==> src/rtl/fifo_ctrl.sv <==
// Pointer/flag controller that runs a 2**ADDR_WIDTH register file as a FIFO.
// Define FIFO_CTRL_COUNT_EN to add the count and almost_full outputs.
module fifo_ctrl #(
  parameter int ADDR_WIDTH = 2
) (
  input  logic                  clk,
  input  logic                  reset,
  input  logic                  wr,
  input  logic                  rd,
  output logic                  w_en,
  output logic [ADDR_WIDTH-1:0] w_addr,
  output logic                  r_en,
  output logic [ADDR_WIDTH-1:0] r_addr,
  output logic                  rd_valid,
  output logic                  full,
  output logic                  empty,
`ifdef FIFO_CTRL_COUNT_EN
  output logic [ADDR_WIDTH:0]   count,
  output logic                  almost_full,
`endif
  output logic                  ovf,
  output logic                  udf
);

  localparam int DEPTH = 2 ** ADDR_WIDTH;

  // Pointers carry one extra wrap bit so full and empty can be told apart.
  logic [ADDR_WIDTH:0] wptr;
  logic [ADDR_WIDTH:0] rptr;

  assign w_addr = wptr[ADDR_WIDTH-1:0];
  assign r_addr = rptr[ADDR_WIDTH-1:0];

  assign empty = (wptr == rptr);
  assign full  = (wptr[ADDR_WIDTH-1:0] == rptr[ADDR_WIDTH-1:0]) &&
                 (wptr[ADDR_WIDTH] != rptr[ADDR_WIDTH]);

  // A push into a full FIFO is fine when a pop frees the slot in the same
  // cycle; the registered read returns the old word before it is overwritten.
  assign r_en = rd & ~empty;
  assign w_en = wr & (~full | rd);

  always_ff @(posedge clk or posedge reset) begin
    if (reset) begin
      wptr     <= '0;
      rptr     <= '0;
      rd_valid <= 1'b0;
      ovf      <= 1'b0;
      udf      <= 1'b0;
    end else begin
      wptr     <= wptr + {{ADDR_WIDTH{1'b0}}, w_en};
      rptr     <= rptr + {{ADDR_WIDTH{1'b0}}, r_en};
      rd_valid <= r_en;
      ovf      <= wr & full & ~rd;
      udf      <= rd & empty;
    end
  end

`ifdef FIFO_CTRL_COUNT_EN
  assign count       = wptr - rptr;
  assign almost_full = (count >= (ADDR_WIDTH + 1)'(DEPTH - 1));
`endif

endmodule

==> config.mk <==
export PLATFORM = asap7
export DESIGN_NAME = fifo_ctrl
export DESIGN_NICKNAME = d
export VERILOG_FILES = /design/src/rtl/fifo_ctrl.sv
export SDC_FILE = /design/constraint.sdc
export NUM_CORES = 1
export LEC_CHECK = 0
export BUFFER_PORTS_ARGS = -buffer_cell BUFx2_ASAP7_75t_R
export CAP_MARGIN = 40
export CORE_MARGIN = 3
export CORE_UTILIZATION = 45
export CORNER = TC
export CTS_CLUSTER_DIAMETER = 5
export DETAILED_ROUTE_END_ITERATION = 12
export PLACE_DENSITY = 0.7
export SYNTH_ARGS = -nofsm -noshare
export SYNTH_HDL_FRONTEND = slang
export SYNTH_SLANG_ARGS = --single-unit
==> constraint.sdc <==
# times in ps, capacitances in fF
create_clock -name clk -period 610 [get_ports clk]
set_input_delay 122 -clock clk [delete_from_list [all_inputs] [get_ports clk]]
set_output_delay 122 -clock clk [all_outputs]
set_load 0.5 [all_outputs]
==> results.tsv, run 1 <==
stage	metric	value	unit
critical_path	path_max_fanout	7	
detailed_routing	drt_pre_antenna_iters	2	
clocking	clock_tree_from_tritoncts	built	
run_status	outcome	finished clean	
synth	synth-seq-cells	9	
detailed_routing	routed-via-count	446	
timing	fin_setup_tns	0	ps
timing	tightestPinTransition	72.77	ps
global_route	grt_use_total	1.784	%
pwr	powerDensity	11910	nW/um^2
timing	rsz0062_at_grt	false	
run	maxCapViolations	0	
synth	post_synth_num_cell_types	20	
floorplanning	fp-row-count	14	
detailed_routing	post_dr_wirelength_cell	1.360	um
floorplanning	core_area	15.51	um^2
critical_path	required_arrival_time_at_the_worst_endpoint	488	ps
floorplanning	floorplan.io_pins	15	
finish	insertedDiodeCount	0	
timing	max_freq	2643	MHz
timing	holdWs	69.17	ps
finish	layout.cells.most_common_list	BUFx2_ASAP7_75t_R (18), INVx1_ASAP7_75t_R (9), DFFASRHQNx1_ASAP7_75t_R (9), TIEHIx1_ASAP7_75t_R (9), XNOR2x1_ASAP7_75t_R (5)	
timing	timing_max_transition_violations_final	0	
critical_path	crit_path_start_kind	flop	
clocking	cts_root_buffer	BUFx2_ASAP7_75t_R	
timing	finalCriticalPeriod	378.4	ps
critical_path	critPathCaptureType	output pin	
min_path	worst_hold_path_type	reg -> reg	
pwr	power	0.0001157	W
place	routabilityCongestion	0.4881	
timing	final.setup_skew	2.099	ps
finish	share_of_post_route_cells_with_drive_strength_above_1	40.28	%
pwr	power.static_leakage	5.832	nW
place	buffer_ports.inserted	14	
timing	period_utilization	62.03	%
place	hpwlAfterDp	119.8	um
detailed_routing	drt-total-wl	136	um
timing	slew-limit-headroom	77.26	%
finish	final_stage_net_count	77	
clocking	post_cts.repair.setup_buffers	0	
finish	layout_commonest_cell	BUFx2_ASAP7_75t_R	
floorplanning	initial_core_util	50.38	%
clocking	htreeDepth	1	
critical_path	path_class	reg -> out	
clocking	worst_setup_hold_path_clk_slew	17	ps
finish	areaGrowthSynthToFinish	24.25	%
pwr	irDropWorstVdd	2390	uV
global_route	grt_pass1_vias	456	
synth	synthesis.yosys.warnings	1	
detailed_routing	dr.first_iter.drc_count	11	
global_route	global_route.overflow_total	0	
global_route	grt_first_pass_wirelength	217	um
timing	timing_hold_violations_final	0	
floorplanning	die_w	10.17	um
detailed_routing	drt-vias-per-instance	4.460	
synth	synthesis.instances	52	
clocking	cts_resized	0	
clocking	cts_buffer_depth	2	
clocking	holdBufCountCts	0	
clocking	clkLatencyLatePin	38	ps
global_route	largest_net_degree_at_the_start_of_global_routing	10	
synth	postSynthAreaPerCell	0.1503	um^2
floorplanning	die_height	10.17	um
timing	endpoints_failing_setup	0	
synth	synth_sequential_area_ratio	43.66	%
floorplanning	dieArea	103.4	um^2
synth	synth_area	7.815	um^2
clocking	numCtsBuffers	3	
critical_path	worst_path_arrival_time	256	ps
detailed_routing	antenna_violating_nets_post_route	0	
detailed_routing	post-route-drc-count	0	
clocking	numClockSinks	9	
[worst paths after layout]
kind / start / end / slack (ps) / cells after the start
max in group asynchronous: reset / wptr[0] / 496 / 2
hold / removal: wptr[1] / wptr[1] / 69 / 1
min in group asynchronous: reset / rd_valid / 96 / 2
hold reg to reg: wptr[1] / wptr[1] / 69 / 1
setup / recovery: rptr[0] / w_en / 232 / 4
setup reg to reg: rptr[0] / wptr[2] / 369 / 4
[power breakdown]
part            total, W  internal, W  switching (W)  leakage (nW)
clock network  0.0000125   0.00000662     0.00000586         0.273
registers      0.0000403    0.0000292      0.0000111          1.56
logic          0.0000629    0.0000369      0.0000260          4.00
[per-stage QoR]
step,cells,utilization [%],setup WS (ps),area [um^2]
finish,100,62.59,231.6,9.710
floorplan,60,-,304.8,8.165
global placement,96,60.71,262.3,9.419
detailed placement,96,60.71,260.2,9.419
global route,100,62.59,223.9,9.710
CTS,100,62.59,230.7,9.710
[layer usage]
layer | up-vias | global-route usage, % | wire length [um]
M1 | 176 | - | -
M2 | 227 | 2.897 | 41
M5 | 0 | 1.524 | 20
M7 | - | 0 | 0
M4 | 17 | 1.233 | 13
M3 | 26 | 3.239 | 61
M6 | 0 | 0 | 0
[logic make-up after synthesis]
family | share of synthesized area (%)
simple gates | 19.03
buf+inv | 12.50
xor+xnor | 21.46
flops | 43.66
compound gates | 2.799
other cells | 0.5597
[registers in the layout (all words and copies together) (netlist names)]
| signal | flops |
|---|---|
| ovf | 1 |
| rd_valid | 1 |
| rptr | 3 |
| udf | 1 |
| wptr | 3 |
[synthesized netlist by cell type, drive strengths merged]
master	number	area, um^2
AND4	1	0.1021
BUF	6	0.5832
AND2	4	0.4082
DFFASRHQN	9	3.412
TIEHI	1	0.04374
OR3	2	0.1750
OR5	1	0.1166
OAI21	1	0.1166
XOR2	2	0.3208
NAND2	1	0.08748
NOR2	2	0.2333
AND3	3	0.2624
INV	9	0.3937
OR4	1	0.1021
XNOR2	8	1.356
OA21	1	0.1021
[cell type report]
cell class	count	area, um^2
clock buffer	4	0.2916
fill	88	5.803
inverter	9	0.3937
multi-input combinational	27	3.383
sequential	9	3.412
tap	28	0.8165
tie	9	0.3937
timing repair buffer	14	1.021
[worst max-delay path, cell delays in order (launching register included)]
cell                     delay (ps)
DFFASRHQNx1_ASAP7_75t_R          88
XOR2x2_ASAP7_75t_R               39
OR4x1_ASAP7_75t_R                46
AND2x4_ASAP7_75t_R               25
BUFx2_ASAP7_75t_R                19
(Power assumes the default switching activity.)
==> inputs of run 2 (changes only) <==
Settings changed: ABC_AREA set to 1, PLACE_DENSITY 0.7 to 0.73.
Clock period 610 ps to 329 ps, I/O delays scaled along.
==> run 2 against run 1 <==
  * Critical path depth up 1
  * First-iteration DRC count down 82%
  * Design area up 0.60%
  * Global-route usage about the same
  * Critical path type unchanged
  * Worst setup slack worse by 210 ps
  * Largest power group unchanged
  * Register-to-register slack worse by 290 ps
==> results.tsv, run 2 <==
stage	metric	value	unit	change
clocking	holdBufCountCts	0		unchanged
timing	endpoints_failing_setup	0		unchanged
clocking	cts_root_buffer	BUFx2_ASAP7_75t_R		
run_status	outcome	finished clean		
clocking	htreeDepth	1		unchanged
floorplanning	die_height	10.14	um	-0.24%
critical_path	worst_path_arrival_time	246	ps	-10 ps
detailed_routing	post_dr_wirelength_cell	1.380	um	+1.5%
synth	synthesis.instances	51		-1.9%
critical_path	timing.reg2reg.setup_slack	81	ps	-288 ps
critical_path	worst-r2r-cell-count	5		+1
pwr	power.static_leakage	5.743	nW	-1.5%
critical_path	crit-reg2reg-capture	wptr[2]		
synth	synth_top_area_share	44.15	%	+0.49 points
timing	rsz0062_at_grt	false		
clocking	cts_buffer_depth	2		unchanged
critical_path	crit_path_cell_trace	XOR2x1, NOR2x2, NAND2x2, AND2x4, BUFx2		
synth	post_synth_most_frequent_cells	INVx1_ASAP7_75t_R (12), DFFASRHQNx1_ASAP7_75t_R (9), XOR2x2_ASAP7_75t_R (5)		
timing	timing_hold_violations_final	0		unchanged
place	placed_cells	96		unchanged
synth	synthFlopType	DFFASRHQNx1_ASAP7_75t_R		
global_route	grt_first_pass_wirelength	209	um	-3.7%
timing	slew-limit-headroom	76.43	%	-0.83 points
detailed_routing	dr.first_iter.drc_count	2		-9
finish	final_std_cells_w_o_fill	100		unchanged
critical_path	path_class	reg -> out		
finish	share_of_post_route_cells_with_drive_strength_above_1	44.44	%	+4.2 points
floorplanning	core_area	15.51	um^2	unchanged
clocking	clock_tree_from_tritoncts	built		
floorplanning	dieArea	102.9	um^2	-0.47%
clocking	post_cts.repair.setup_buffers	0		unchanged
critical_path	worst_path_max_delay_cell	DFFASRHQNx1_ASAP7_75t_R		
global_route	grt_use_total	1.788	%	+0.0032 points
critical_path	critPathLaunch	wptr[0]		
clocking	clkLatencyLatePin	39	ps	about the same
detailed_routing	antenna_violating_nets_post_route	0		unchanged
critical_path	critical_path.top_delay_family	flip-flops		
finish	layout_commonest_cell	BUFx2_ASAP7_75t_R		
floorplanning	die_w	10.14	um	-0.24%
finish	final_stage_net_count	77		unchanged
synth	synth-seq-cells	9		unchanged
timing	period_utilization	94.80	%	
place	routabilityCongestion	0.4932		+1.0%
global_route	largest_net_degree_at_the_start_of_global_routing	10		unchanged
synth	post_synth_num_cell_types	22		+10%
detailed_routing	post-route-drc-count	0		unchanged
synth	synthMostInstantiatedCell	INVx1_ASAP7_75t_R		
timing	fin_setup_tns	0	ps	unchanged
clocking	numCtsBuffers	3		unchanged
critical_path	critical_path.n_buffers_inverters	1		unchanged
finish	layout.cells.most_common_list	BUFx2_ASAP7_75t_R (18), INVx1_ASAP7_75t_R (12), DFFASRHQNx1_ASAP7_75t_R (9), TIEHIx1_ASAP7_75t_R (9), XOR2x2_ASAP7_75t_R (5)		
clocking	cts_resized	0		unchanged
timing	final.setup_skew	2.257	ps	+0.1585 ps
finish	biggestRegsByFlops	rptr (3), wptr (3)		
timing	max_freq	3206	MHz	
synth	postSynthAreaPerCell	0.1515	um^2	+0.81%
place	buffer_ports.inserted	14		unchanged
floorplanning	fp-row-count	14		unchanged
detailed_routing	drt_pre_antenna_iters	2		unchanged
pwr	irDropWorstVdd	4188	uV	+75%
detailed_routing	drt-vias-per-instance	4.270		-4.3%
synth	synthesis.yosys.warnings	1		unchanged
floorplanning	floorplan.io_pins	15		unchanged
place	hpwlAfterDp	122.2	um	+2.0%
critical_path	reg2reg_from	wptr[0]		
timing	tightestPinTransition	75.42	ps	+2.647 ps
synth	synth_sequential_area_ratio	44.15	%	+0.49 points
detailed_routing	routed-via-count	427		-4.3%
timing	finalCriticalPeriod	311.9	ps	
critical_path	path_max_fanout	6		-1
pwr	power	0.0002237	W	+93%
floorplanning	initial_core_util	49.81	%	-0.57 points
min_path	worst_hold_path_type	in -> async		
run	maxCapViolations	0		unchanged
synth	postSynth.asyncResetShare	100.0	%	unchanged
critical_path	crit_path_start_kind	flop		
finish	areaGrowthSynthToFinish	26.42	%	
detailed_routing	drt-total-wl	138	um	+1.5%
critical_path	crit_path_max_incr_delay	88	ps	about the same
pwr	powerDensity	22900	nW/um^2	+92%
critical_path	required_arrival_time_at_the_worst_endpoint	263	ps	-225 ps
global_route	grt_pass1_vias	407		-11%
critical_path	critPathCaptureType	output pin		
synth	yosysTopAreaCell	DFFASRHQNx1_ASAP7_75t_R		
finish	layout.core_utilization	62.97	%	+0.38 points
finish	insertedDiodeCount	0		unchanged
synth	synth_area	7.727	um^2	-1.1%
clocking	numClockSinks	9		unchanged
clocking	worst_setup_hold_path_clk_slew	18	ps	about the same
synth	synth.top_cells.by_area	DFFASRHQNx1_ASAP7_75t_R (44%), XOR2x2_ASAP7_75t_R (10%), INVx1_ASAP7_75t_R (6.8%)		
timing	timing_max_transition_violations_final	0		unchanged
global_route	global_route.overflow_total	0		unchanged
==> run 2: layer usage <==
| metal | up-vias | track usage (%) | wire, um |
|---|---|---|---|
| M1 | 165 | - | - |
| M2 | 230 | 3.429 | 53 |
| M3 | 22 | 2.909 | 55 |
| M4 | 10 | 1.601 | 20 |
| M5 | 0 | 0.9685 | 8 |
| M6 | 0 | 0 | 0 |
| M7 | - | 0 | 0 |
==> run 2: worst max-delay path by stage <==
stage,to,slack (ps),cells after the start
finish,r_en,17,5
detailed placement,r_en,61,5
global route,r_en,6,5
CTS,r_en,15,5
floorplan,r_en,92,4
global placement,r_en,65,5
==> run 2: power breakdown <==
part	leakage [nW]	switching (W)	internal (W)
Sequential	1.56	0.0000189	0.0000540
Combinational	3.91	0.0000584	0.0000686
Clock	0.273	0.0000115	0.0000123
==> run 2: cell families (layout without fill, tap and decap cells) <==
| kind of cell | count (synthesis) | in the layout | share of synthesized area, % |
|---|---|---|---|
| compound gates | 3 | 3 | 3.962 |
| xor+xnor | 9 | 9 | 19.25 |
| buf+inv | 19 | 32 | 13.96 |
| flops | 9 | 9 | 44.15 |
| other cells | 1 | 9 | 0.5660 |
| simple gates | 10 | 10 | 18.11 |
==> run 2: through the flow <==
step	hold slack (ps)	instance area, um^2	setup WS, ps
6_report	38.81	9.769	17.11
5_1_grt	40.31	9.769	6.368
4_1_cts	39.87	9.769	15.20
3_5_place_dp	65.61	9.477	61.00
3_3_place_gp	64.78	9.477	64.90
2_1_floorplan	62.54	8.077	92.36
==> run 2: worst register-to-register path, stage by stage, from the launching register on <==
cell and delay, ps:
DFFASRHQNx1_ASAP7_75t_R 88, XNOR2x1_ASAP7_75t_R 38, NAND3x1_ASAP7_75t_R 17, OAI21x1_ASAP7_75t_R 26, NOR3x1_ASAP7_75t_R 24, XOR2x2_ASAP7_75t_R 40
==> run 2: layout make-up <==
type | count | area (um^2)
fillers | 95 | 5.745
flip-flops and latches | 9 | 3.412
multi-input cells | 22 | 3.193
repair buffers | 14 | 1.021
well taps | 28 | 0.8165
inverters | 14 | 0.6415
tie cells | 9 | 0.3937
clock buffers | 4 | 0.2916
==> inputs of run 3 (changes only) <==
Settings changed: SETUP_SLACK_MARGIN set to 50.0.
==> run 3 against run 2 <==
  * First-iteration DRC count unchanged
  * Worst hold slack got worse by 0.40 ps
  * Total power increased by 8.1%
  * Clock-buffer cell count unchanged
  * Combinational power increased by 17%
  * Critical path type unchanged
  * Highest routed layer unchanged
==> results.tsv, run 3 (synthesis gave the netlist of run 2 again) <==
stage	metric	value	unit	change
run_status	outcome	finished clean		
critical_path	crit_path_max_incr_delay	77	ps	-11 ps
finish	layout.cells.most_common_list	BUFx2_ASAP7_75t_R (15), INVx1_ASAP7_75t_R (12), DFFASRHQNx1_ASAP7_75t_R (9), TIEHIx1_ASAP7_75t_R (9), BUFx3_ASAP7_75t_R (7)		
finish	layout_commonest_cell	BUFx2_ASAP7_75t_R		
timing	max_freq	3415	MHz	+6.5%
clocking	clkLatencyLatePin	39	ps	about the same
clocking	holdBufCountCts	0		unchanged
global_route	grt_first_pass_wirelength	215	um	+2.9%
place	routabilityCongestion	0.4932		unchanged
floorplanning	fp-row-count	14		unchanged
critical_path	critPathCaptureType	output pin		
finish	share_of_post_route_cells_with_drive_strength_above_1	48.05	%	+3.6 points
detailed_routing	post-route-drc-count	0		unchanged
detailed_routing	drt_pre_antenna_iters	2		unchanged
pwr	pwr-share-clk	9.9	%	-0.7 points
critical_path	worst-r2r-cell-count	7		+2
floorplanning	die_height	10.14	um	unchanged
timing	tightestPinTransition	75.22	ps	-0.2012 ps
detailed_routing	dr.first_iter.drc_count	2		unchanged
critical_path	path_class	reg -> out		
detailed_routing	m3WireLength	58	um	+5.5%
finish	biggestRegsByFlops	rptr (3), wptr (3)		
pwr	power.static_leakage	6.563	nW	+14%
timing	rsz0062_at_grt	true		
detailed_routing	drt-total-wl	142	um	+2.9%
pwr	cellInternalPower	0.0001495	W	+11%
clocking	numCtsBuffers	3		unchanged
detailed_routing	antenna_violating_nets_post_route	0		unchanged
critical_path	worstSetupPathDepth	5		unchanged
critical_path	worst_path_max_delay_cell	DFFASRHQNx1_ASAP7_75t_R		
global_route	grt_pass1_vias	428		+5.2%
timing	period_utilization	89.01	%	-5.8 points
timing	timing_hold_violations_final	0		unchanged
critical_path	required_arrival_time_at_the_worst_endpoint	263	ps	about the same
clocking	clock_tree_from_tritoncts	built		
finish	final-seq-area	3.412	um^2	unchanged
floorplanning	core_area	15.51	um^2	unchanged
floorplanning	initial_core_util	49.81	%	unchanged
timing	fin_setup_tns	0	ps	unchanged
global_route	global_route.overflow_total	0		unchanged
pwr	switching_share	38.14	%	-1.5 points
detailed_routing	routed-via-count	450		+5.4%
pwr	powerDensity	23450	nW/um^2	+2.4%
timing	timing_max_transition_violations_final	0		unchanged
global_route	grt_use_total	1.835	%	+0.048 points
clocking	worst_setup_hold_path_clk_slew	19	ps	about the same
floorplanning	dieArea	102.9	um^2	unchanged
pwr	total_switching_power	0.00009220	W	+3.9%
finish	multiInputGateArea	3.193	um^2	unchanged
finish	final_stage_net_count	82		+6.5%
floorplanning	floorplan.io_pins	15		unchanged
pwr	power.share.combinational	61.1	%	+4.3 points
detailed_routing	post_dr_wirelength_cell	1.352	um	-2.0%
finish	filler_cell_count	90		-5.3%
timing	final.setup_skew	2.388	ps	+0.1304 ps
global_route	largest_net_degree_at_the_start_of_global_routing	10		unchanged
critical_path	path_max_fanout	5		-1
critical_path	critical_path.n_buffers_inverters	1		unchanged
place	pre_cts_slack	61.00	ps	unchanged
critical_path	critical_path.top_delay_family	flip-flops		
critical_path	crit_path_cell_trace	XOR2x2, NOR2x2, NAND2x2, AND2x4, BUFx6f		
place	hpwlAfterDp	122.2	um	unchanged
timing	setup_slack	36.15	ps	+19.04 ps
critical_path	worst_path_arrival_time	227	ps	-19 ps
detailed_routing	drt-vias-per-instance	4.286		+0.37%
detailed_routing	drt-m2-wl	54	um	+1.9%
clocking	htreeDepth	1		unchanged
clocking	numClockSinks	9		unchanged
place	buffer_ports.inserted	14		unchanged
clocking	cts_root_buffer	BUFx2_ASAP7_75t_R		
pwr	irDropWorstVdd	4700	uV	+12%
timing	endpoints_failing_setup	0		unchanged
finish	areaGrowthSynthToFinish	33.40	%	
floorplanning	die_w	10.14	um	unchanged
detailed_routing	m4_length	20	um	unchanged
timing	finalCriticalPeriod	292.8	ps	-19.04 ps
min_path	worst_hold_path_type	in -> async		
timing	slew-limit-headroom	76.49	%	about the same
pwr	seq_power_share	29.0	%	-3.6 points
critical_path	crit_path_start_kind	flop		
clocking	cts_buffer_depth	2		unchanged
finish	insertedDiodeCount	0		unchanged
run	maxCapViolations	0		unchanged
-- run 3: what timing repair did --
action | in CTS | in global routing
pin swaps | 5 | 2
setup buffers | 4 | 1
gates cloned | 0 | 0
setup endpoints to repair | 4 | 4
gates resized for setup | 4 | 0
-- run 3: cell type report --
type / instances / share of cell area [%]
Inverter: 14 / 6.223
Sequential cell: 9 / 33.10
Clock buffer: 4 / 2.829
Tap cell: 28 / 7.921
Timing Repair Buffer: 19 / 15.13
Tie cell: 9 / 3.819
Multi-Input combinational cell: 22 / 30.98
-- run 3: per-stage QoR --
step / util, % / cells / hold WS (ps) / cell area [um^2] / power, W
floorplan: - / 59 / 62.54 / 8.077 / 0.0001838
global placement: 61.09 / 96 / 64.78 / 9.477 / 0.0002012
detailed placement: 61.09 / 96 / 65.61 / 9.477 / 0.0002038
CTS: 65.88 / 104 / 39.87 / 10.22 / 0.0002431
global route: 66.45 / 105 / 40.31 / 10.31 / 0.0002530
finish: 66.45 / 105 / 38.41 / 10.31 / 0.0002417
-- run 3: final timing paths --
path	start	to	slack (ps)
max in group asynchronous	reset	rptr[2]	270
worst max register to register	wptr[1]	rptr[1]	77
min in group clk	wr	ovf	45
worst max-delay path	wptr[1]	r_en	36
worst min register to register	rptr[2]	rptr[2]	65
worst min-delay path	reset	rptr[0]	38
-- run 3: layer usage --
metal  global-route usage [%]  part of all wire, %  up-vias
M5                      1.009                  5.6        0
M2                      3.464                   38      240
M1                          -                    -      175
M3                      3.059                   41       25
M7                          0                    0        -
M6                          0                    0        0
M4                      1.601                   14       10
-- run 3: worst reg2reg max path, stage delays in order, from the launching register on --
cell,delay [ps]
DFFASRHQNx1_ASAP7_75t_R,77
XOR2x2_ASAP7_75t_R,46
NOR2x2_ASAP7_75t_R,14
NAND2x2_ASAP7_75t_R,15
AND2x4_ASAP7_75t_R,22
BUFx3_ASAP7_75t_R,23
AO21x1_ASAP7_75t_R,20
AND2x2_ASAP7_75t_R,19
-- run 3: power groups by stage --
stage / clock network [W] / registers (W) / logic, W
6_report: 0.0000239 / 0.0000701 / 0.000148
3_5_place_dp: 0 / 0.0000741 / 0.000130
3_3_place_gp: 0 / 0.0000734 / 0.000128
5_1_grt: 0.0000252 / 0.0000713 / 0.000157
2_1_floorplan: 0 / 0.0000682 / 0.000116
4_1_cts: 0.0000241 / 0.0000709 / 0.000148
